This design was run with modified .lib files in place of the original ASAP7 PDK's. Gate delays, capacitances and power were changed (see the excerpt below), so these are not the results of the original ASAP7. The PDK's .lef, .gds and wire RC files are unchanged.

[src/rtl/bomb_pkg.sv]
// ---------------------------------------------------------------------------
// bomb_pkg
//   Shared types for the bomb array controller: the per-channel state
//   enumeration and a small decode helper used by the channel outputs.
// ---------------------------------------------------------------------------
package bomb_pkg;

  typedef enum logic [2:0] {
    S_IDLE,
    S_ARM,
    S_RUN,
    S_PAUSE,
    S_EXPLODE,
    S_SAVED
  } bomb_state_t;

  // A bomb counts as active from the arm cycle until it reaches an outcome.
  function automatic logic is_active(input bomb_state_t st);
    return (st == S_ARM) || (st == S_RUN) || (st == S_PAUSE);
  endfunction

endpackage

[src/rtl/bomb_channel.sv]
// ---------------------------------------------------------------------------
// bomb_channel
//   One independent time-bomb: countdown register, pause-window counter and
//   the IDLE/ARM/RUN/PAUSE/EXPLODE/SAVED state machine.
// Ports
//   clk, reset     : system clock, synchronous active-high reset
//   OneSecPulse    : shared one-cycle seconds tick
//   arm            : start request (IDLE only), loads load_val
//   load_val       : initial countdown in seconds
//   pause          : enter a pause window (RUN only)
//   save           : defuse (RUN/PAUSE only)
//   clear          : return from EXPLODE/SAVED to IDLE
//   remaining      : current countdown value
//   active/explode/saved : Moore state decodes
// ---------------------------------------------------------------------------
module bomb_channel
  import bomb_pkg::*;
#(
  parameter int unsigned CNT_W     = 8,
  parameter int unsigned PAUSE_SEC = 3
) (
  input  logic             clk,
  input  logic             reset,
  input  logic             OneSecPulse,
  input  logic             arm,
  input  logic [CNT_W-1:0] load_val,
  input  logic             pause,
  input  logic             save,
  input  logic             clear,
  output logic [CNT_W-1:0] remaining,
  output logic             active,
  output logic             explode,
  output logic             saved
);

  localparam int unsigned PW = (PAUSE_SEC > 1) ? $clog2(PAUSE_SEC) : 1;
  localparam logic [PW-1:0] PCNT_LAST = PW'(PAUSE_SEC - 1);

  bomb_state_t      r_state;
  bomb_state_t      w_state_nxt;
  logic [CNT_W-1:0] r_count;
  logic [CNT_W-1:0] w_count_nxt;
  logic [PW-1:0]    r_pcnt;
  logic [PW-1:0]    w_pcnt_nxt;

  always_ff @(posedge clk) begin
    if (reset) begin
      r_state <= S_IDLE;
      r_count <= '0;
      r_pcnt  <= '0;
    end else begin
      r_state <= w_state_nxt;
      r_count <= w_count_nxt;
      r_pcnt  <= w_pcnt_nxt;
    end
  end

  always_comb begin
    w_state_nxt = r_state;
    w_count_nxt = r_count;
    w_pcnt_nxt  = r_pcnt;
    unique case (r_state)
      S_IDLE: begin
        if (arm) begin
          w_state_nxt = S_ARM;
          w_count_nxt = load_val;
        end
      end
      S_ARM: begin
        w_state_nxt = S_RUN;
      end
      S_RUN: begin
        // save beats an expired count, which beats pause, which beats the tick
        if (save) begin
          w_state_nxt = S_SAVED;
        end else if (r_count == '0) begin
          w_state_nxt = S_EXPLODE;
        end else if (pause) begin
          w_state_nxt = S_PAUSE;
          w_pcnt_nxt  = '0;
        end else if (OneSecPulse && (r_count != '0)) begin
          w_count_nxt = r_count - CNT_W'(1);
        end
      end
      S_PAUSE: begin
        if (save) begin
          w_state_nxt = S_SAVED;
        end else if (OneSecPulse) begin
          if (r_pcnt == PCNT_LAST) begin
            w_state_nxt = S_RUN;
          end else begin
            w_pcnt_nxt = r_pcnt + PW'(1);
          end
        end
      end
      S_EXPLODE, S_SAVED: begin
        if (clear) begin
          w_state_nxt = S_IDLE;
          w_count_nxt = '0;
        end
      end
      default: begin
        w_state_nxt = S_IDLE;
        w_count_nxt = '0;
        w_pcnt_nxt  = '0;
      end
    endcase
  end

  assign remaining = r_count;
  assign active    = is_active(r_state);
  assign explode   = (r_state == S_EXPLODE);
  assign saved     = (r_state == S_SAVED);

endmodule

[src/rtl/bomb_array_ctrl.sv]
// ---------------------------------------------------------------------------
// bomb_array_ctrl
//   N_BOMBS independent time-bomb channels sharing one seconds tick.
// Ports
//   clk, reset     : system clock, synchronous active-high reset
//   OneSecPulse    : shared one-cycle seconds tick
//   arm/pause/save/clear : per-bomb game events, one bit per channel
//   load_val       : per-bomb initial seconds, bomb k at [k*CNT_W +: CNT_W]
//   remaining      : per-bomb countdown, same packing as load_val
//   active/explode/saved : per-bomb state decodes
//   any_explode    : registered OR of explode (one cycle behind)
// ---------------------------------------------------------------------------
module bomb_array_ctrl
  import bomb_pkg::*;
#(
  parameter int unsigned N_BOMBS   = 4,
  parameter int unsigned CNT_W     = 8,
  parameter int unsigned PAUSE_SEC = 3
) (
  input  logic                     clk,
  input  logic                     reset,
  input  logic                     OneSecPulse,
  input  logic [N_BOMBS-1:0]       arm,
  input  logic [N_BOMBS*CNT_W-1:0] load_val,
  input  logic [N_BOMBS-1:0]       pause,
  input  logic [N_BOMBS-1:0]       save,
  input  logic [N_BOMBS-1:0]       clear,
  output logic [N_BOMBS*CNT_W-1:0] remaining,
  output logic [N_BOMBS-1:0]       active,
  output logic [N_BOMBS-1:0]       explode,
  output logic [N_BOMBS-1:0]       saved,
  output logic                     any_explode
);

  logic [N_BOMBS-1:0] w_explode;
  logic               r_any_explode;

  for (genvar g = 0; g < N_BOMBS; g++) begin : g_ch
    bomb_channel #(
      .CNT_W    (CNT_W),
      .PAUSE_SEC(PAUSE_SEC)
    ) u_ch (
      .clk        (clk),
      .reset      (reset),
      .OneSecPulse(OneSecPulse),
      .arm        (arm[g]),
      .load_val   (load_val[g*CNT_W +: CNT_W]),
      .pause      (pause[g]),
      .save       (save[g]),
      .clear      (clear[g]),
      .remaining  (remaining[g*CNT_W +: CNT_W]),
      .active     (active[g]),
      .explode    (w_explode[g]),
      .saved      (saved[g])
    );
  end

  always_ff @(posedge clk) begin
    if (reset) r_any_explode <= 1'b0;
    else       r_any_explode <= |w_explode;
  end

  assign explode     = w_explode;
  assign any_explode = r_any_explode;

endmodule

[config.mk]
export PLATFORM = asap7
export DESIGN_NAME = bomb_array_ctrl
export DESIGN_NICKNAME = d
export VERILOG_FILES = /design/src/rtl/bomb_pkg.sv /design/src/rtl/bomb_channel.sv /design/src/rtl/bomb_array_ctrl.sv
export SDC_FILE = /design/constraint.sdc
export NUM_CORES = 1
export LEC_CHECK = 0
export BUFFER_PORTS_ARGS = -buffer_cell BUFx2_ASAP7_75t_R
export CORE_MARGIN = 0.5
export CORE_UTILIZATION = 51
export CORNER = WC
export CTS_CLUSTER_SIZE = 30
export DETAILED_ROUTE_END_ITERATION = 16
export HOLD_SLACK_MARGIN = 3.0
export PLACE_DENSITY = 0.79
export SLEW_MARGIN = 40
export SYNTH_ARGS = -nofsm -noshare
export SYNTH_HDL_FRONTEND = slang
export SYNTH_SLANG_ARGS = --single-unit
export WC_NLDM_LIB_FILES = /design/modified/asap7sc7p5t_AO_RVT_SS_nldm_211120.lib /design/modified/asap7sc7p5t_INVBUF_RVT_SS_nldm_220122.lib /design/modified/asap7sc7p5t_OA_RVT_SS_nldm_211120.lib /design/modified/asap7sc7p5t_SIMPLE_RVT_SS_nldm_211120.lib /design/modified/asap7sc7p5t_SEQ_RVT_SS_nldm_220123.lib
[constraint.sdc]
# times in ps, capacitances in fF
create_clock -name clk -period 360 [get_ports clk]
set_input_delay 72 -clock clk [delete_from_list [all_inputs] [get_ports clk]]
set_output_delay 72 -clock clk [all_outputs]
set_load 1 [all_outputs]
[asap7_excerpts/config.mk]
# Excerpt of asap7/config.mk
# The design's config.mk overrides what is set with ?=.
export DONT_USE_CELLS          = *x1p*_ASAP7* *xp*_ASAP7*
export DONT_USE_CELLS          += SDF* ICG*
export PLACE_DENSITY ?= 0.60
export MIN_ROUTING_LAYER       ?= M2
export MIN_CLK_ROUTING_LAYER   ?= M4
export MAX_ROUTING_LAYER       ?= M7
[asap7_excerpts/tech.lef]
# Excerpt of asap7/lef/asap7_tech_1x_201209.lef
LAYER M1
  TYPE ROUTING ;
  DIRECTION VERTICAL ;
  PITCH 0.036 ;
  WIDTH 0.018 ;
END M1
LAYER M2
  TYPE ROUTING ;
  DIRECTION HORIZONTAL ;
  WIDTH 0.018 ;
  PITCH 0.045 0.036 ;
END M2
LAYER M3
  TYPE ROUTING ;
  DIRECTION VERTICAL ;
  PITCH 0.036 ;
  WIDTH 0.018 ;
END M3
LAYER M4
  TYPE ROUTING ;
  DIRECTION HORIZONTAL ;
  PITCH 0.048 ;
  WIDTH 0.024 ;
END M4
LAYER M5
  TYPE ROUTING ;
  DIRECTION VERTICAL ;
  PITCH 0.048 ;
  WIDTH 0.024 ;
END M5
LAYER M6
  TYPE ROUTING ;
  DIRECTION HORIZONTAL ;
  PITCH 0.064 ;
  WIDTH 0.032 ;
END M6
LAYER M7
  TYPE ROUTING ;
  DIRECTION VERTICAL ;
  PITCH 0.064 ;
  WIDTH 0.032 ;
  TYPE ROUTING ;
  DIRECTION VERTICAL ;
END M7
# Excerpt of asap7/lef/asap7sc7p5t_28_R_1x_220121a.lef
SITE asap7sc7p5t
  CLASS CORE ;
  SIZE 0.054 BY 0.270 ;
END asap7sc7p5t
[asap7_excerpts/setRC.tcl]
# Excerpt of asap7/setRC.tcl
# Resistance in kohm and capacitance in fF, per um of wire. Final timing uses extracted values instead.
set_layer_rc -layer M2 -resistance 4.62311E-02 -capacitance 1.84542E-01
set_layer_rc -layer M3 -resistance 3.63251E-02 -capacitance 1.53955E-01
set_layer_rc -layer M4 -resistance 2.03083E-02 -capacitance 1.89434E-01
set_layer_rc -layer M5 -resistance 1.93005E-02 -capacitance 1.71593E-01
set_layer_rc -layer M6 -resistance 1.18619E-02 -capacitance 1.76146E-01
set_layer_rc -layer M7 -resistance 1.25311E-02 -capacitance 1.47030E-01
set_wire_rc -signal -resistance 3.23151E-02 -capacitance 1.73323E-01
set_wire_rc -clock -resistance 5.13971E-02 -capacitance 1.44549E-01
[asap7_excerpts/modified/cells.lib]
/* modified .lib (not the original values) */
/* Excerpt of the modified library that the flow read. It holds, for a selection of cell families,
   the type with the most total area after synthesis of run 1. Some cells of the worst setup path
   after layout of run 1 are included. Delay tables are given for some arcs of that path, cut to the
   rows and columns near its slews and loads. Further tables are examples, with their first few
   index points only. Units and nominal conditions, the same in each file, are given once. Other
   cells, attributes and tables are omitted. */
/* /design/modified/asap7sc7p5t_AO_RVT_SS_nldm_211120.lib (modified) */
library (asap7sc7p5t_AO_RVT_SS_nldm_211120) {
  delay_model : table_lookup;
  capacitive_load_unit (1,ff);
  leakage_power_unit : "1pW";
  time_unit : "1ps";
  voltage_unit : "1V";
  nom_voltage : 0.63;
  lu_table_template (delay_template_7x7_x1) {
    variable_1 : input_net_transition;
    variable_2 : total_output_net_capacitance;
  }
  power_lut_template (power_template_7x7_x1) {
    variable_1 : input_transition_time;
    variable_2 : total_output_net_capacitance;
  }
  cell (AO32x1_ASAP7_75t_R) {
    area : 0.11664;
    leakage_power () {
      value : 1025.7;
    }
    pin (Y) {
      direction : output;
      function : "(A1 * A2 * A3) + (B1 * B2)";
      timing () {
        related_pin : "A1";
        timing_sense : positive_unate;
        timing_type : combinational;
        cell_rise (delay_template_7x7_x1) {
          index_1 ("5, 10");
          index_2 ("0.72, 1.44, 2.88");
          values ( \
            "24.9667, 29.5043, 37.4359", \
            "26.017, 30.5663, 38.4708" \
          );
        }
      }
      internal_power () {
        related_pin : "B2";
        when : "(!A1 * !A2 * !A3 * B1)";
        rise_power (power_template_7x7_x1) {
          index_1 ("5, 10, 20");
          index_2 ("0.72, 1.44");
          values ( \
            "0.0481857, 0.0496725", \
            "0.0473644, 0.0489131", \
            "0.0462478, 0.0476298" \
          );
        }
      }
    }
    pin (A1) {
      direction : input;
      capacitance : 0.392262;
    }
    pin (A2) {
      direction : input;
      capacitance : 0.321597;
    }
    pin (A3) {
      direction : input;
      capacitance : 0.362169;
    }
    pin (B1) {
      direction : input;
      capacitance : 0.348929;
    }
    pin (B2) {
      direction : input;
      capacitance : 0.313399;
    }
  }
}
/* /design/modified/asap7sc7p5t_INVBUF_RVT_SS_nldm_220122.lib (modified) */
library (asap7sc7p5t_INVBUF_RVT_SS_nldm_211120) {
  lu_table_template (delay_template_7x7_x1) {
    variable_1 : input_net_transition;
    variable_2 : total_output_net_capacitance;
  }
  power_lut_template (power_template_7x7_x1) {
    variable_1 : input_transition_time;
    variable_2 : total_output_net_capacitance;
  }
  cell (BUFx2_ASAP7_75t_R) {
    area : 0.0729;
    leakage_power () {
      value : 1244.69;
    }
    pin (Y) {
      direction : output;
      function : "A";
      internal_power () {
        related_pin : "A";
        rise_power (power_template_7x7_x1) {
          index_1 ("5, 10, 20");
          index_2 ("1.44, 2.88, 5.76");
          values ( \
            "0.125979, 0.131717, 0.136208", \
            "0.124238, 0.129783, 0.134322", \
            "0.120406, 0.125105, 0.129897" \
          );
        }
      }
    }
    pin (A) {
      direction : input;
      capacitance : 0.359615;
    }
  }
  cell (BUFx3_ASAP7_75t_R) {
    area : 0.08748;
    pin (Y) {
      direction : output;
      function : "A";
      timing () {
        related_pin : "A";
        timing_sense : positive_unate;
        timing_type : combinational;
        cell_rise (delay_template_7x7_x1) {
          index_1 ("10, 20");
          index_2 ("1.44, 2.88, 5.76");
          values ( \
            "24.3202, 28.2294, 35.2017", \
            "28.2288, 32.1122, 39.0748" \
          );
        }
      }
    }
    pin (A) {
      direction : input;
      capacitance : 0.417272;
    }
  }
  cell (BUFx6f_ASAP7_75t_R) {
    area : 0.1458;
    pin (Y) {
      direction : output;
      function : "A";
      timing () {
        related_pin : "A";
        timing_sense : positive_unate;
        timing_type : combinational;
        cell_rise (delay_template_7x7_x1) {
          index_1 ("5, 10, 20");
          index_2 ("2.88, 5.76, 11.52");
          values ( \
            "21.3548, 25.2942, 32.2835", \
            "23.3328, 27.3392, 34.2702", \
            "27.1339, 31.0404, 37.9705" \
          );
        }
      }
    }
    pin (A) {
      direction : input;
      capacitance : 0.79466;
    }
  }
  cell (INVx1_ASAP7_75t_R) {
    area : 0.04374;
    leakage_power () {
      value : 459.653;
    }
    pin (Y) {
      direction : output;
      function : "!A";
    }
    pin (A) {
      direction : input;
      capacitance : 0.578766;
    }
  }
  cell (INVx2_ASAP7_75t_R) {
    area : 0.05832;
    pin (Y) {
      direction : output;
      function : "!A";
      timing () {
        related_pin : "A";
        timing_sense : negative_unate;
        timing_type : combinational;
        cell_rise (delay_template_7x7_x1) {
          index_1 ("5, 10, 20");
          index_2 ("1.44, 2.88, 5.76");
          values ( \
            "6.19471, 9.33256, 15.5585", \
            "7.33208, 10.5194, 16.74", \
            "9.6681, 12.9904, 19.208" \
          );
        }
      }
    }
    pin (A) {
      direction : input;
      capacitance : 1.10936;
    }
  }
}
/* /design/modified/asap7sc7p5t_OA_RVT_SS_nldm_211120.lib (modified) */
library (asap7sc7p5t_OA_RVT_SS_nldm_211120) {
  lu_table_template (delay_template_7x7_x1) {
    variable_1 : input_net_transition;
    variable_2 : total_output_net_capacitance;
  }
  cell (OA211x2_ASAP7_75t_R) {
    area : 0.11664;
    leakage_power () {
      value : 1863.12;
    }
    pin (Y) {
      direction : output;
      function : "(A1 * B * C) + (A2 * B * C)";
      timing () {
        related_pin : "A1";
        timing_sense : positive_unate;
        timing_type : combinational;
        cell_rise (delay_template_7x7_x1) {
          index_1 ("5, 10");
          index_2 ("1.44, 2.88");
          values ( \
            "29.1321, 34.156", \
            "30.2005, 35.212" \
          );
        }
      }
    }
    pin (A1) {
      direction : input;
      capacitance : 0.38464;
    }
    pin (A2) {
      direction : input;
      capacitance : 0.409193;
    }
    pin (B) {
      direction : input;
      capacitance : 0.310201;
    }
    pin (C) {
      direction : input;
      capacitance : 0.318883;
    }
  }
}
/* /design/modified/asap7sc7p5t_SIMPLE_RVT_SS_nldm_211120.lib (modified) */
library (asap7sc7p5t_SIMPLE_RVT_SS_nldm_211120) {
  lu_table_template (delay_template_7x7_x1) {
    variable_1 : input_net_transition;
    variable_2 : total_output_net_capacitance;
  }
  cell (AND3x1_ASAP7_75t_R) {
    area : 0.08748;
    leakage_power () {
      value : 1553.03;
    }
    pin (Y) {
      direction : output;
      function : "(A * B * C)";
      timing () {
        related_pin : "A";
        timing_sense : positive_unate;
        timing_type : combinational;
        cell_rise (delay_template_7x7_x1) {
          index_1 ("10, 20");
          index_2 ("0.72, 1.44");
          values ( \
            "24.1809, 28.3948", \
            "26.1971, 30.4233" \
          );
        }
      }
    }
    pin (A) {
      direction : input;
      capacitance : 0.389554;
    }
    pin (B) {
      direction : input;
      capacitance : 0.362904;
    }
    pin (C) {
      direction : input;
      capacitance : 0.362344;
    }
  }
  cell (NAND2x1_ASAP7_75t_R) {
    area : 0.08748;
    leakage_power () {
      value : 917.91;
    }
    pin (Y) {
      direction : output;
      function : "(!A) + (!B)";
      timing () {
        related_pin : "A";
        timing_sense : negative_unate;
        timing_type : combinational;
        cell_rise (delay_template_7x7_x1) {
          index_1 ("5, 10");
          index_2 ("0.72, 1.44, 2.88");
          values ( \
            "16.6058, 21.8713, 32.1804", \
            "18.4298, 23.7405, 34.0924" \
          );
        }
      }
    }
    pin (A) {
      direction : input;
      capacitance : 0.702923;
    }
    pin (B) {
      direction : input;
      capacitance : 0.702577;
    }
  }
  cell (NOR2x1_ASAP7_75t_R) {
    area : 0.08748;
    leakage_power () {
      value : 1271.38;
    }
    pin (Y) {
      direction : output;
      function : "(!A * !B)";
      timing () {
        related_pin : "A";
        timing_sense : negative_unate;
        timing_type : combinational;
        cell_rise (delay_template_7x7_x1) {
          index_1 ("5, 10, 20");
          index_2 ("0.72, 1.44");
          values ( \
            "9.76129, 13.0164", \
            "10.9038, 14.183", \
            "12.8815, 16.1853" \
          );
        }
      }
    }
    pin (A) {
      direction : input;
      capacitance : 0.658143;
    }
    pin (B) {
      direction : input;
      capacitance : 0.668958;
    }
  }
  cell (OR3x1_ASAP7_75t_R) {
    area : 0.08748;
    leakage_power () {
      value : 1081.57;
    }
    pin (Y) {
      direction : output;
      function : "(A) + (B) + (C)";
      timing () {
        related_pin : "A";
        timing_sense : positive_unate;
        timing_type : combinational;
        cell_rise (delay_template_7x7_x1) {
          index_1 ("5, 10, 20");
          index_2 ("0.72, 1.44");
          values ( \
            "22.7159, 28.4707", \
            "24.7753, 30.5583", \
            "28.8822, 34.6345" \
          );
        }
      }
    }
    pin (A) {
      direction : input;
      capacitance : 0.42836;
    }
    pin (B) {
      direction : input;
      capacitance : 0.398504;
    }
    pin (C) {
      direction : input;
      capacitance : 0.398911;
    }
  }
  cell (XNOR2x2_ASAP7_75t_R) {
    area : 0.16038;
    leakage_power () {
      value : 1639.98;
    }
    pin (Y) {
      direction : output;
      function : "(A * B) + (!A * !B)";
      timing () {
        related_pin : "A";
        timing_sense : positive_unate;
        timing_type : combinational;
        when : "B";
        cell_rise (delay_template_7x7_x1) {
          index_1 ("5, 10");
          index_2 ("1.44, 2.88");
          values ( \
            "31.9036, 37.7915", \
            "33.2277, 39.1176" \
          );
        }
      }
    }
    pin (A) {
      direction : input;
      capacitance : 0.658599;
    }
    pin (B) {
      direction : input;
      capacitance : 0.626917;
    }
  }
}
/* /design/modified/asap7sc7p5t_SEQ_RVT_SS_nldm_220123.lib (modified) */
library (asap7sc7p5t_SEQ_RVT_SS_nldm_220123) {
  lu_table_template (delay_template_7x7) {
    variable_1 : input_net_transition;
    variable_2 : total_output_net_capacitance;
  }
  power_lut_template (passive_power_template_7x1) {
    variable_1 : input_transition_time;
  }
  cell (DFFHQNx1_ASAP7_75t_R) {
    area : 0.2916;
    leakage_power () {
      value : 2361.18;
    }
    pin (QN) {
      direction : output;
      function : "IQN";
      timing () {
        related_pin : "CLK";
        timing_sense : non_unate;
        timing_type : rising_edge;
        cell_fall (delay_template_7x7) {
          index_1 ("40, 80");
          index_2 ("1.44, 2.88");
          values ( \
            "92.1917, 105.669", \
            "103.141, 116.612" \
          );
        }
      }
    }
    pin (CLK) {
      direction : input;
      capacitance : 0.442172;
      internal_power () {
        when : "(!D * !QN)";
        fall_power (passive_power_template_7x1) {
          index_1 ("5, 10, 20");
          values ( \
            "0.370068, 0.368343, 0.364984" \
          );
        }
      }
    }
    pin (D) {
      direction : input;
      capacitance : 0.519479;
    }
    ff (IQN,IQNN) {
      clocked_on : "CLK";
      next_state : "!D";
    }
  }
}
(results with the modified .lib)
# Use of the excerpt's cells after synthesis of run 1
# synth_cells_by_type
cell	n	total_area_um2
DFFHQNx1	53	15.455
BUFx2	60	4.374
AO32x1	28	3.266
AND3x1	34	2.974
INVx1	67	2.931
OA211x2	24	2.799
OR3x1	31	2.712
NOR2x1	27	2.362
XNOR2x2	9	1.443
NAND2x1	15	1.312
BUFx3	14	1.225
BUFx6f	6	0.875
INVx2	1	0.058
types not in the excerpt (23)	168	18.692
total	537	60.478

# Slew, load and delay along the final worst setup path of run 1
# Extracted parasitics: loads include the wires, and delays are computed at the effective capacitance, not at the whole load.
# layout_launch
kind	register to output
launch_clk_at_ps	88.6
# layout_path_arcs
cell	pins	edge_in_out	input_wire_delay_ps	in_slew_ps	fanout	output_load_fF	arc_delay_ps	t_out_ps
DFFHQNx1	CLK->QN	rise->fall	0.0	49.2	3	2.69	106.3	194.9
BUFx6f	A->Y	fall->fall	0.3	55.2	2	3.31	41.6	236.8
INVx2	A->Y	fall->rise	0.3	15.1	2	1.26	8.1	245.2
BUFx6f	A->Y	rise->rise	0.0	8.9	2	1.46	20.9	266.1
AND3x1	A->Y	rise->rise	0.1	10.2	1	0.84	24.9	291.2
BUFx3	A->Y	rise->rise	0.1	15.5	1	1.17	25.7	317.0
# layout_capture
arrival_ps	317.1
required_ps	288.0
slack_ps	-29.1

(results with the modified .lib)
==> impl_metrics.json, run 1 <==
{
  "grt_pass1_wl_um": 2150,
  "power_density_nw_per_um2": 13400,
  "clockRootBuffer": "BUFx4",
  "diodes": 0,
  "clock_latency_ps": 91,
  "maxCapViolCount": 0,
  "clock_path_buffers": 2,
  "yosys_register_bits": 53,
  "finClkSkew_ps": 7.37,
  "core-area_um2": 117,
  "final_cells": 705,
  "cts_tree": "built",
  "end_kind": "output port",
  "finalInstanceArea_um2": 75.2,
  "setup_viol": 22,
  "fin_hold_ws_ps": 10.7,
  "finish.net_count": 675,
  "drc": 0,
  "ys_warn_count": 1,
  "setup.worst_path.start_class": "flip-flop",
  "ant_nets": 0,
  "avgSynthCellArea_um2": 0.113,
  "fp.dieW_um": 11.9,
  "synth_area_um2": 60.5,
  "grt_use_total_pct": 11.6,
  "drive_gt1_share_pct": 45.3,
  "seq_area_frac_synth_pct": 25.6,
  "drt_iter0_markers": 133,
  "leakage_nw": 794,
  "grt_pass1_vias": 4916,
  "overflow": 0,
  "cts.sinks": 53,
  "peakVddDrop_mv": 7.94,
  "cp_data_arrival_time_ps": 317,
  "area_delta_synth_final_pct": 24.3,
  "wl_um": 1340,
  "start_util_pct": 51.9,
  "grt_max_degree": 27,
  "fin_util_pct": 64.5,
  "fp.dieH_um": 11.9,
  "io_buffers": 95,
  "placedCellCount": 678,
  "viasPerCell": 7.32,
  "path_cells": "BUFx6f > INVx2 > BUFx6f > AND3x1 > BUFx3",
  "tightestPinTransition_ps": 92.1,
  "ys_types": 36,
  "cp_max_fo": 3,
  "synthCells": 537,
  "num_rows": 40,
  "tns_ps": -357,
  "slew_headroom_pct": 71.2,
  "die_area_um2": 141,
  "htree_num_levels": 2,
  "status": "complete, but fails checks",
  "ios": 96,
  "min_period_ps": 389,
  "synth_nets": 588,
  "async_flop_share_pct": 0,
  "synth-main-ff-cell": "DFFHQNx1",
  "path_common_cell": "BUFx6f",
  "final_common_cell": "BUFx2",
  "place_ws_ps": -22.8,
  "placed_area_um2": 70.1,
  "drv_slew": 0,
  "cts_buffers": 5,
  "cp.required_ps": 288,
  "layout_common_cells": "BUFx2, BUFx6f, INVx1",
  "total_power_mw": 1.01,
  "cp_slowest_cell": "DFFHQNx1",
  "cpPeakStageDelay_ps": 106,
  "fillers": 612,
  "failed_checks": "setup timing",
  "dr.pass1.iters": 4,
  "hp-class": "in2reg",
  "rsz0062_at_grt": "true",
  "fmax_ghz": 2.57,
  "via_count": 5161,
  "place_congestion": 0.541,
  "clkTransAtPathRegs_ps": 52,
  "finalHoldViolations": 0,
  "worst_slack_ps": -29.1,
  "hpwlAfterDp_um": 985,
  "critPathKind": "reg2out",
  "fin_crit_sh_pct": 108,
  "wire_per_inst_um": 1.90
}
==> per-layer routing <==
layer,track usage (%),routed length (µm),vias up
M7,0,0,-
M6,0,0,0
M5,2.39,35,0
M4,2.61,124,75
M3,24.5,691,355
M2,26.6,490,2693
M1,-,-,2038
==> worst max-delay path, delay by kind of cell, from the launching register on <==
family | cells | cell delay [ps]
buf+inv | 4 | 96
flops | 1 | 106
simple gates | 1 | 25
==> synth_stat cells (18+ instances only) <==
master	count	share of area, %
NOR2x1	27	3.9
AND3x1	34	4.9
INVx1	67	4.8
OA21x2	23	3.9
AND4x1	18	3.0
OA211x2	24	4.6
BUFx2	60	7.2
DFFHQNx1	53	26
AND2x2	27	3.9
OR3x1	31	4.5
AO21x1	23	3.3
AO32x1	28	5.4
==> cells by family after synthesis <==
group           after synthesis  share of synthesized area [%]
buf+inv                     149                           15.8
xor+xnor                      9                           2.39
simple gates                176                           26.8
compound gates              150                           29.4
flops                        53                           25.6
==> path summary, 6_finish.rpt <==
| path | start | to | slack [ps] | cells after the start |
|---|---|---|---|---|
| worst max-delay path | g_ch[3].u_ch.r_state[0] | saved[3] | -29 | 5 |
| worst min-delay path | save[2] | g_ch[2].u_ch.r_state[1] | 11 | 3 |
| worst max register to register | g_ch[2].u_ch.r_state[0] | g_ch[2].u_ch.remaining[2] | -24 | 6 |
| worst min register to register | g_ch[2].u_ch.r_pcnt[1] | g_ch[2].u_ch.r_pcnt[1] | 87 | 2 |
==> cell type report <==
| cell class | count | area [µm²] | area share (%) |
|---|---|---|---|
| clock buffers | 5 | 0.510 | 0.679 |
| clock inverters | 3 | 0.262 | 0.349 |
| inverters | 68 | 3.03 | 4.03 |
| multi-input cells | 336 | 36.4 | 48.4 |
| flip-flops and latches | 53 | 15.5 | 20.6 |
| well taps | 80 | 2.33 | 3.10 |
| repair buffers | 160 | 17.2 | 22.8 |
==> repair_timing <==
item | 4_1_cts | 5_1_grt
hold buffers | 2 | 0
pin swaps | 15 | 13
hold endpoints to repair | 2 | 0
endpoints found under the setup margin | 30 | 38
gates resized for setup | 32 | 10
gates cloned | 1 | 0
setup buffers | 14 | 4
==> power by group <==
part           total (mW)  leakage (nW)  switching, mW  internal, mW
Sequential          0.231           107         0.0442         0.187
Combinational       0.708           679          0.330         0.377
Clock              0.0682          8.20         0.0477        0.0206
==> flip-flops by register name (all words and copies together), names as in the netlist <==
register,flops
any_explode,1
g_ch.u_ch.remaining,32
g_ch.u_ch.r_state,12
g_ch.u_ch.r_pcnt,8
Power figures use the tool's default switching activity.
==> inputs of run 2 (changes only) <==
==> constraint.sdc (replaced) <==
# times in ps, capacitances in fF
create_clock -name clk -period 360 [get_ports clk]
set_input_delay 72 -clock clk [delete_from_list [all_inputs] [get_ports clk]]
set_output_delay 72 -clock clk [all_outputs]
set_load 2 [all_outputs]
(results with the modified .lib)
==> run 2 against run 1 <==
Effect of this change: the flow still finishes with violations (setup timing); clock power is 5.7% lower; register-to-register slack improved by 2 ps; sequential cell count unchanged; sequential power shrank 2%; global-route usage rose by 0.098 points; sequential share of layout area down 0.13 points; utilization rose by 0.40 points; clock skew down 0.61 ps; total power increased by 2.2%; fmax up 1.8%; worst setup slack improved by 6.9 ps; non-clock buffer count is 2 higher; critical path type is now reg2reg; highest routed layer unchanged.
==> impl_metrics.json, run 2 (synthesis results as in run 1) <==
{
  "status": "complete, but fails checks",
  "failed_checks": "setup timing",
  "io_buffers": 95,
  "drc": 0,
  "cpPeakStageDelay_ps": 98,
  "ios": 96,
  "worstRegToRegCells": 7,
  "slew_headroom_pct": 71.0,
  "rrSetupSlack_ps": -22,
  "grt.busiest_layer": "M2",
  "cp_data_arrival_time_ps": 472,
  "tightestPinTransition_ps": 92.7,
  "m4_usage_pct": 2.32,
  "clkTransAtPathRegs_ps": 48,
  "grt_max_degree": 25,
  "leakage_nw": 803,
  "critPathKind": "reg2reg",
  "fmax_ghz": 2.62,
  "clock_latency_ps": 90,
  "place_congestion": 0.565,
  "final_common_cell": "BUFx2",
  "num_rows": 40,
  "finish.net_count": 677,
  "cp_slowest_cell": "DFFHQNx1",
  "placedCellCount": 678,
  "hp-start": "load_val[21]",
  "largest_reg_flops": 32,
  "finClkSkew_ps": 6.76,
  "grt_use_total_pct": 11.7,
  "setup.worst_path.start_class": "flip-flop",
  "worstReg2RegStart": "g_ch[3].u_ch.r_state[0]",
  "maxCapViolCount": 0,
  "cp.required_ps": 450,
  "tns_ps": -189,
  "layout_common_cells": "BUFx2, BUFx6f, INVx1",
  "start_util_pct": 51.9,
  "grtUsagem2_pct": 26.2,
  "clock_path_buffers": 2,
  "hp-class": "in2reg",
  "min_period_ps": 382,
  "fp.dieH_um": 11.9,
  "cts_buffers": 5,
  "core-area_um2": 117,
  "ant_nets": 0,
  "drive_gt1_share_pct": 45.3,
  "rsz0062_at_grt": "true",
  "htree_num_levels": 2,
  "viasPerCell": 7.35,
  "area_delta_synth_final_pct": 25.1,
  "clockRootBuffer": "BUFx4",
  "setup_viol": 24,
  "cts_tree": "built",
  "finalHoldViolations": 0,
  "power_density_nw_per_um2": 13600,
  "cts.sinks": 53,
  "dr.pass1.iters": 4,
  "worst_slack_ps": -22.2,
  "fp.dieW_um": 11.9,
  "crit_family": "simple AND/OR/NAND/NOR gates",
  "timing.rr.end": "g_ch[3].u_ch.remaining[0]",
  "fin_crit_sh_pct": 106,
  "grt_pass1_vias": 4959,
  "final_cells": 707,
  "cp_max_fo": 6,
  "drt_iter0_markers": 149,
  "end_kind": "flip-flop",
  "drv_slew": 0,
  "path_cells": "BUFx6f > NAND2x2 > OA211x2 > OR3x1 > BUFx6f > OR3x1 > OA211x2",
  "crit_buf_inv": 2,
  "use_m3_pct": 25.2,
  "diodes": 0,
  "die_area_um2": 141,
  "overflow": 0,
  "wl_um": 1350,
  "via_count": 5197,
  "min_to": "g_ch[2].u_ch.remaining[5]",
  "hpwlAfterDp_um": 997,
  "peakVddDrop_mv": 8.23,
  "grt_pass1_wl_um": 2170,
  "holdPathStages": 3,
  "wire_per_inst_um": 1.91
}
## run 2: metal layers
layer | routed length (µm) | share of wire [%] | vias up
M7 | 0 | 0 | -
M6 | 0 | 0 | 0
M5 | 42 | 3.1 | 0
M4 | 122 | 9.1 | 70
M3 | 699 | 52 | 337
M2 | 483 | 36 | 2748
M1 | - | - | 2042
## run 2: through the flow
step	setup slack [ps]	power, mW	instance area (µm²)	utilization (%)	hold slack [ps]
6_report	-22.2	1.03	75.7	64.9	6.16
5_1_grt	-29.8	1.07	75.7	64.9	3.51
4_1_cts	-23.7	1.01	74.5	63.9	3.84
3_5_place_dp	-18.5	0.887	70.1	60.1	88.2
3_3_place_gp	-13.4	0.875	70.1	60.1	85.2
2_1_floorplan	-39.0	0.759	60.8	-	79.8
## run 2: repair_timing
action	in CTS	in global routing
pin swaps	19	25
endpoints found under the setup margin	29	38
setup buffers	17	4
hold buffers	0	1
cloned	1	0
resized for setup	38	11
endpoints found under the hold margin	0	1
## run 2: how the worst max path moves through the flow
stage / from / to / slack, ps / cells past startpoint
final: g_ch[3].u_ch.r_state[0] / g_ch[3].u_ch.remaining[0] / -22 / 7
after global routing: g_ch[3].u_ch.r_state[0] / saved[3] / -30 / 5
after CTS: g_ch[3].u_ch.r_state[2] / saved[3] / -24 / 4
after detailed placement: OneSecPulse / g_ch[0].u_ch.remaining[0] / -18 / 6
after global placement: OneSecPulse / g_ch[0].u_ch.remaining[0] / -13 / 6
after floorplan: g_ch[0].u_ch.r_state[2] / g_ch[0].u_ch.remaining[0] / -39 / 7
## run 2: layout make-up
cell class	instances	area (µm²)
inverter	68	3.03
multi-input combinational	336	36.4
fill	598	41.0
tap	80	2.33
clock inverter	3	0.204
sequential	53	15.5
timing repair buffer	162	17.7
clock buffer	5	0.510
## run 2: tightest hold or removal path: stages
cell	delay [ps]
BUFx2	25
AOI22x1	11
AOI211x1	17
## run 2: report_power, final
| part | switching (mW) | internal, mW |
|---|---|---|
| clock network | 0.0445 | 0.0198 |
| logic | 0.355 | 0.383 |
| registers | 0.0398 | 0.187 |
==> inputs of run 3 (changes only) <==
--- a/config.mk
+++ b/config.mk
@@ -7,12 +7,13 @@
 export LEC_CHECK = 0
 export BUFFER_PORTS_ARGS = -buffer_cell BUFx2_ASAP7_75t_R
 export CORE_MARGIN = 0.5
-export CORE_UTILIZATION = 51
+export CORE_UTILIZATION = 57
 export CORNER = WC
 export CTS_CLUSTER_SIZE = 30
 export DETAILED_ROUTE_END_ITERATION = 16
 export HOLD_SLACK_MARGIN = 3.0
-export PLACE_DENSITY = 0.79
+export PLACE_DENSITY = 0.83
+export REMOVE_ABC_BUFFERS = 1
 export SLEW_MARGIN = 40
 export SYNTH_ARGS = -nofsm -noshare
 export SYNTH_HDL_FRONTEND = slang
==> constraint.sdc (replaced) <==
# times in ps, capacitances in fF
create_clock -name clk -period 368 [get_ports clk]
set_input_delay 73.6 -clock clk [delete_from_list [all_inputs] [get_ports clk]]
set_output_delay 73.6 -clock clk [all_outputs]
set_load 2 [all_outputs]
(results with the modified .lib)
==> run 3 against run 2 <==
Effect of this change: the run still ends with setup timing unresolved; sequential power about the same; cell area decreased by 0.35%; critical path depth decreased by 3; non-clock buffer count unchanged; clock skew increased by 2.7 ps; total power decreased by 2.0%; critical path type is now reg2out; largest cell class unchanged.
==> impl_metrics.json, run 3 (synthesis results as in run 1) <==
{
  "layout_common_cells": "BUFx2, BUFx6f, INVx1",
  "clkTransAtPathRegs_ps": 76,
  "via_count": 5213,
  "min_period_ps": 391,
  "clock_path_buffers": 2,
  "peakVddDrop_mv": 6.48,
  "clockRootBuffer": "BUFx2",
  "die_area_um2": 128,
  "finClkSkew_ps": 9.43,
  "power_switching_mw": 0.425,
  "fp.dieH_um": 11.3,
  "cts.sinks": 53,
  "fp.dieW_um": 11.3,
  "cpPeakStageDelay_ps": 118,
  "maxCapViolCount": 0,
  "power_frac_seq_pct": 22.3,
  "drt_iter0_markers": 150,
  "finish.net_count": 676,
  "grt_use_total_pct": 12.6,
  "finalHoldViolations": 0,
  "htree_num_levels": 2,
  "area_delta_synth_final_pct": 24.7,
  "status": "complete, but fails checks",
  "clock_latency_ps": 87,
  "swShare_pct": 42.1,
  "wl_um": 1340,
  "rsz0062_at_grt": "true",
  "drv_slew": 0,
  "path_cells": "NAND2x1 > BUFx6f > AND2x4 > BUFx6f",
  "grt_pass1_wl_um": 2110,
  "overflow": 0,
  "hpwlAfterDp_um": 941,
  "worstReg2RegStart": "g_ch[3].u_ch.r_state[0]",
  "failed_checks": "setup timing",
  "grtUsagem2_pct": 30.3,
  "setup_viol": 20,
  "start_util_pct": 57.5,
  "wire_per_inst_um": 1.91,
  "critPathKind": "reg2out",
  "setup.worst_path.start_class": "flip-flop",
  "multi_input_area_um2": 36.3,
  "leakage_nw": 802,
  "grt.busiest_layer": "M2",
  "combPwrFrac_pct": 71.0,
  "crit_family": "flip-flops",
  "num_rows": 38,
  "cp_slowest_cell": "DFFHQNx1",
  "slew_headroom_pct": 60.9,
  "viasPerCell": 7.43,
  "grt_pass1_vias": 4789,
  "crit_start": "g_ch[3].u_ch.r_state[0]",
  "dr.pass1.iters": 4,
  "register_area_um2": 15.5,
  "use_m3_pct": 26.2,
  "drc": 0,
  "largest_reg_flops": 32,
  "fin_util_pct": 71.6,
  "tightestPinTransition_ps": 125,
  "final_common_cell": "BUFx2",
  "ios": 96,
  "io_buffers": 95,
  "cp_max_fo": 4,
  "worst_slack_ps": -22.6,
  "cp.required_ps": 294,
  "fin_hold_ws_ps": 12.9,
  "drive_gt1_share_pct": 45.5,
  "pwr-share-clk_pct": 6.8,
  "diodes": 0,
  "end_kind": "output port",
  "cts_tree": "built",
  "fin_crit_sh_pct": 106,
  "core-area_um2": 105,
  "hp-class": "in2reg",
  "power_density_nw_per_um2": 13400,
  "cp_data_arrival_time_ps": 317,
  "p_int_mw": 0.583,
  "path_common_cell": "BUFx6f",
  "crit_buf_inv": 2,
  "m4_usage_pct": 2.75,
  "fillers": 546,
  "hp-start": "load_val[7]",
  "fmax_ghz": 2.56,
  "cts_buffers": 5,
  "ant_nets": 0,
  "place_congestion": 0.566,
  "rrSetupSlack_ps": -13,
  "grt_max_degree": 33
}
## run 3: changes by cell type in the layout (fill, tap and decap cells not counted), sizes merged
| cell | before | now |
|---|---|---|
| OR4 | 6 | 5 |
| BUF | 167 | 169 |
| INV | 71 | 69 |
## run 3: metal layers
metal  vias to the layer above  wire, µm
M7                           -         0
M6                           0         0
M5                           0        29
M4                          53       150
M3                         393       679
M2                        2730       484
M1                        2037         -
## run 3: worst register-to-register path, stage by stage, from the launching register on
cell and delay, ps:
DFFHQNx1 118, BUFx6f 42, BUFx12f 27, AND4x2 21
OR3x1 59, BUFx6f 35, OR3x1 51, OA211x2 41
## run 3: repair_timing
action | 4_1_cts | 5_1_grt
gates cloned | 0 | 2
pin swaps | 11 | 29
hold buffers | 2 | 1
resized for setup | 35 | 18
setup buffers | 15 | 6
setup endpoints to repair | 28 | 39
hold endpoints to repair | 2 | 1
## run 3: power by group through the flow
stage	clock network (mW)	logic [mW]	registers [mW]
5_1_grt	0.0726	0.750	0.228
6_report	0.0683	0.717	0.225
3_5_place_dp	0	0.625	0.231
2_1_floorplan	0	0.414	0.237
3_3_place_gp	0	0.615	0.230
4_1_cts	0.0693	0.686	0.224
## run 3: worst paths after layout
| kind | endpoint | cells past startpoint |
|---|---|---|
| max | active[3] | 4 |
| max reg2reg | g_ch[3].u_ch.remaining[0] | 7 |
| min reg2reg | g_ch[0].u_ch.r_pcnt[0] | 1 |
| min | g_ch[0].u_ch.remaining[7] | 3 |
## run 3: layout make-up
cell class	instances	share of cell area, %
Multi-Input combinational cell	335	48.1
Tap cell	76	2.94
Timing Repair Buffer	162	23.3
Sequential cell	53	20.5
Inverter	68	4.02
Clock inverter	1	0.0773
Clock buffer	7	1.02
## run 3: through the flow
step           TNS (ps)  worst slack (ps)  cell area [µm²]  instances  total power, mW
2_1_floorplan      -191             -38.9             53.9        456            0.650
4_1_cts            -180             -31.2             73.6        693            0.979
6_report           -196             -22.6             75.4        702             1.01
5_1_grt            -493             -38.4             75.4        702             1.05
3_3_place_gp       -115             -15.2             69.0        668            0.845
3_5_place_dp       -162             -18.2             69.0        668            0.855
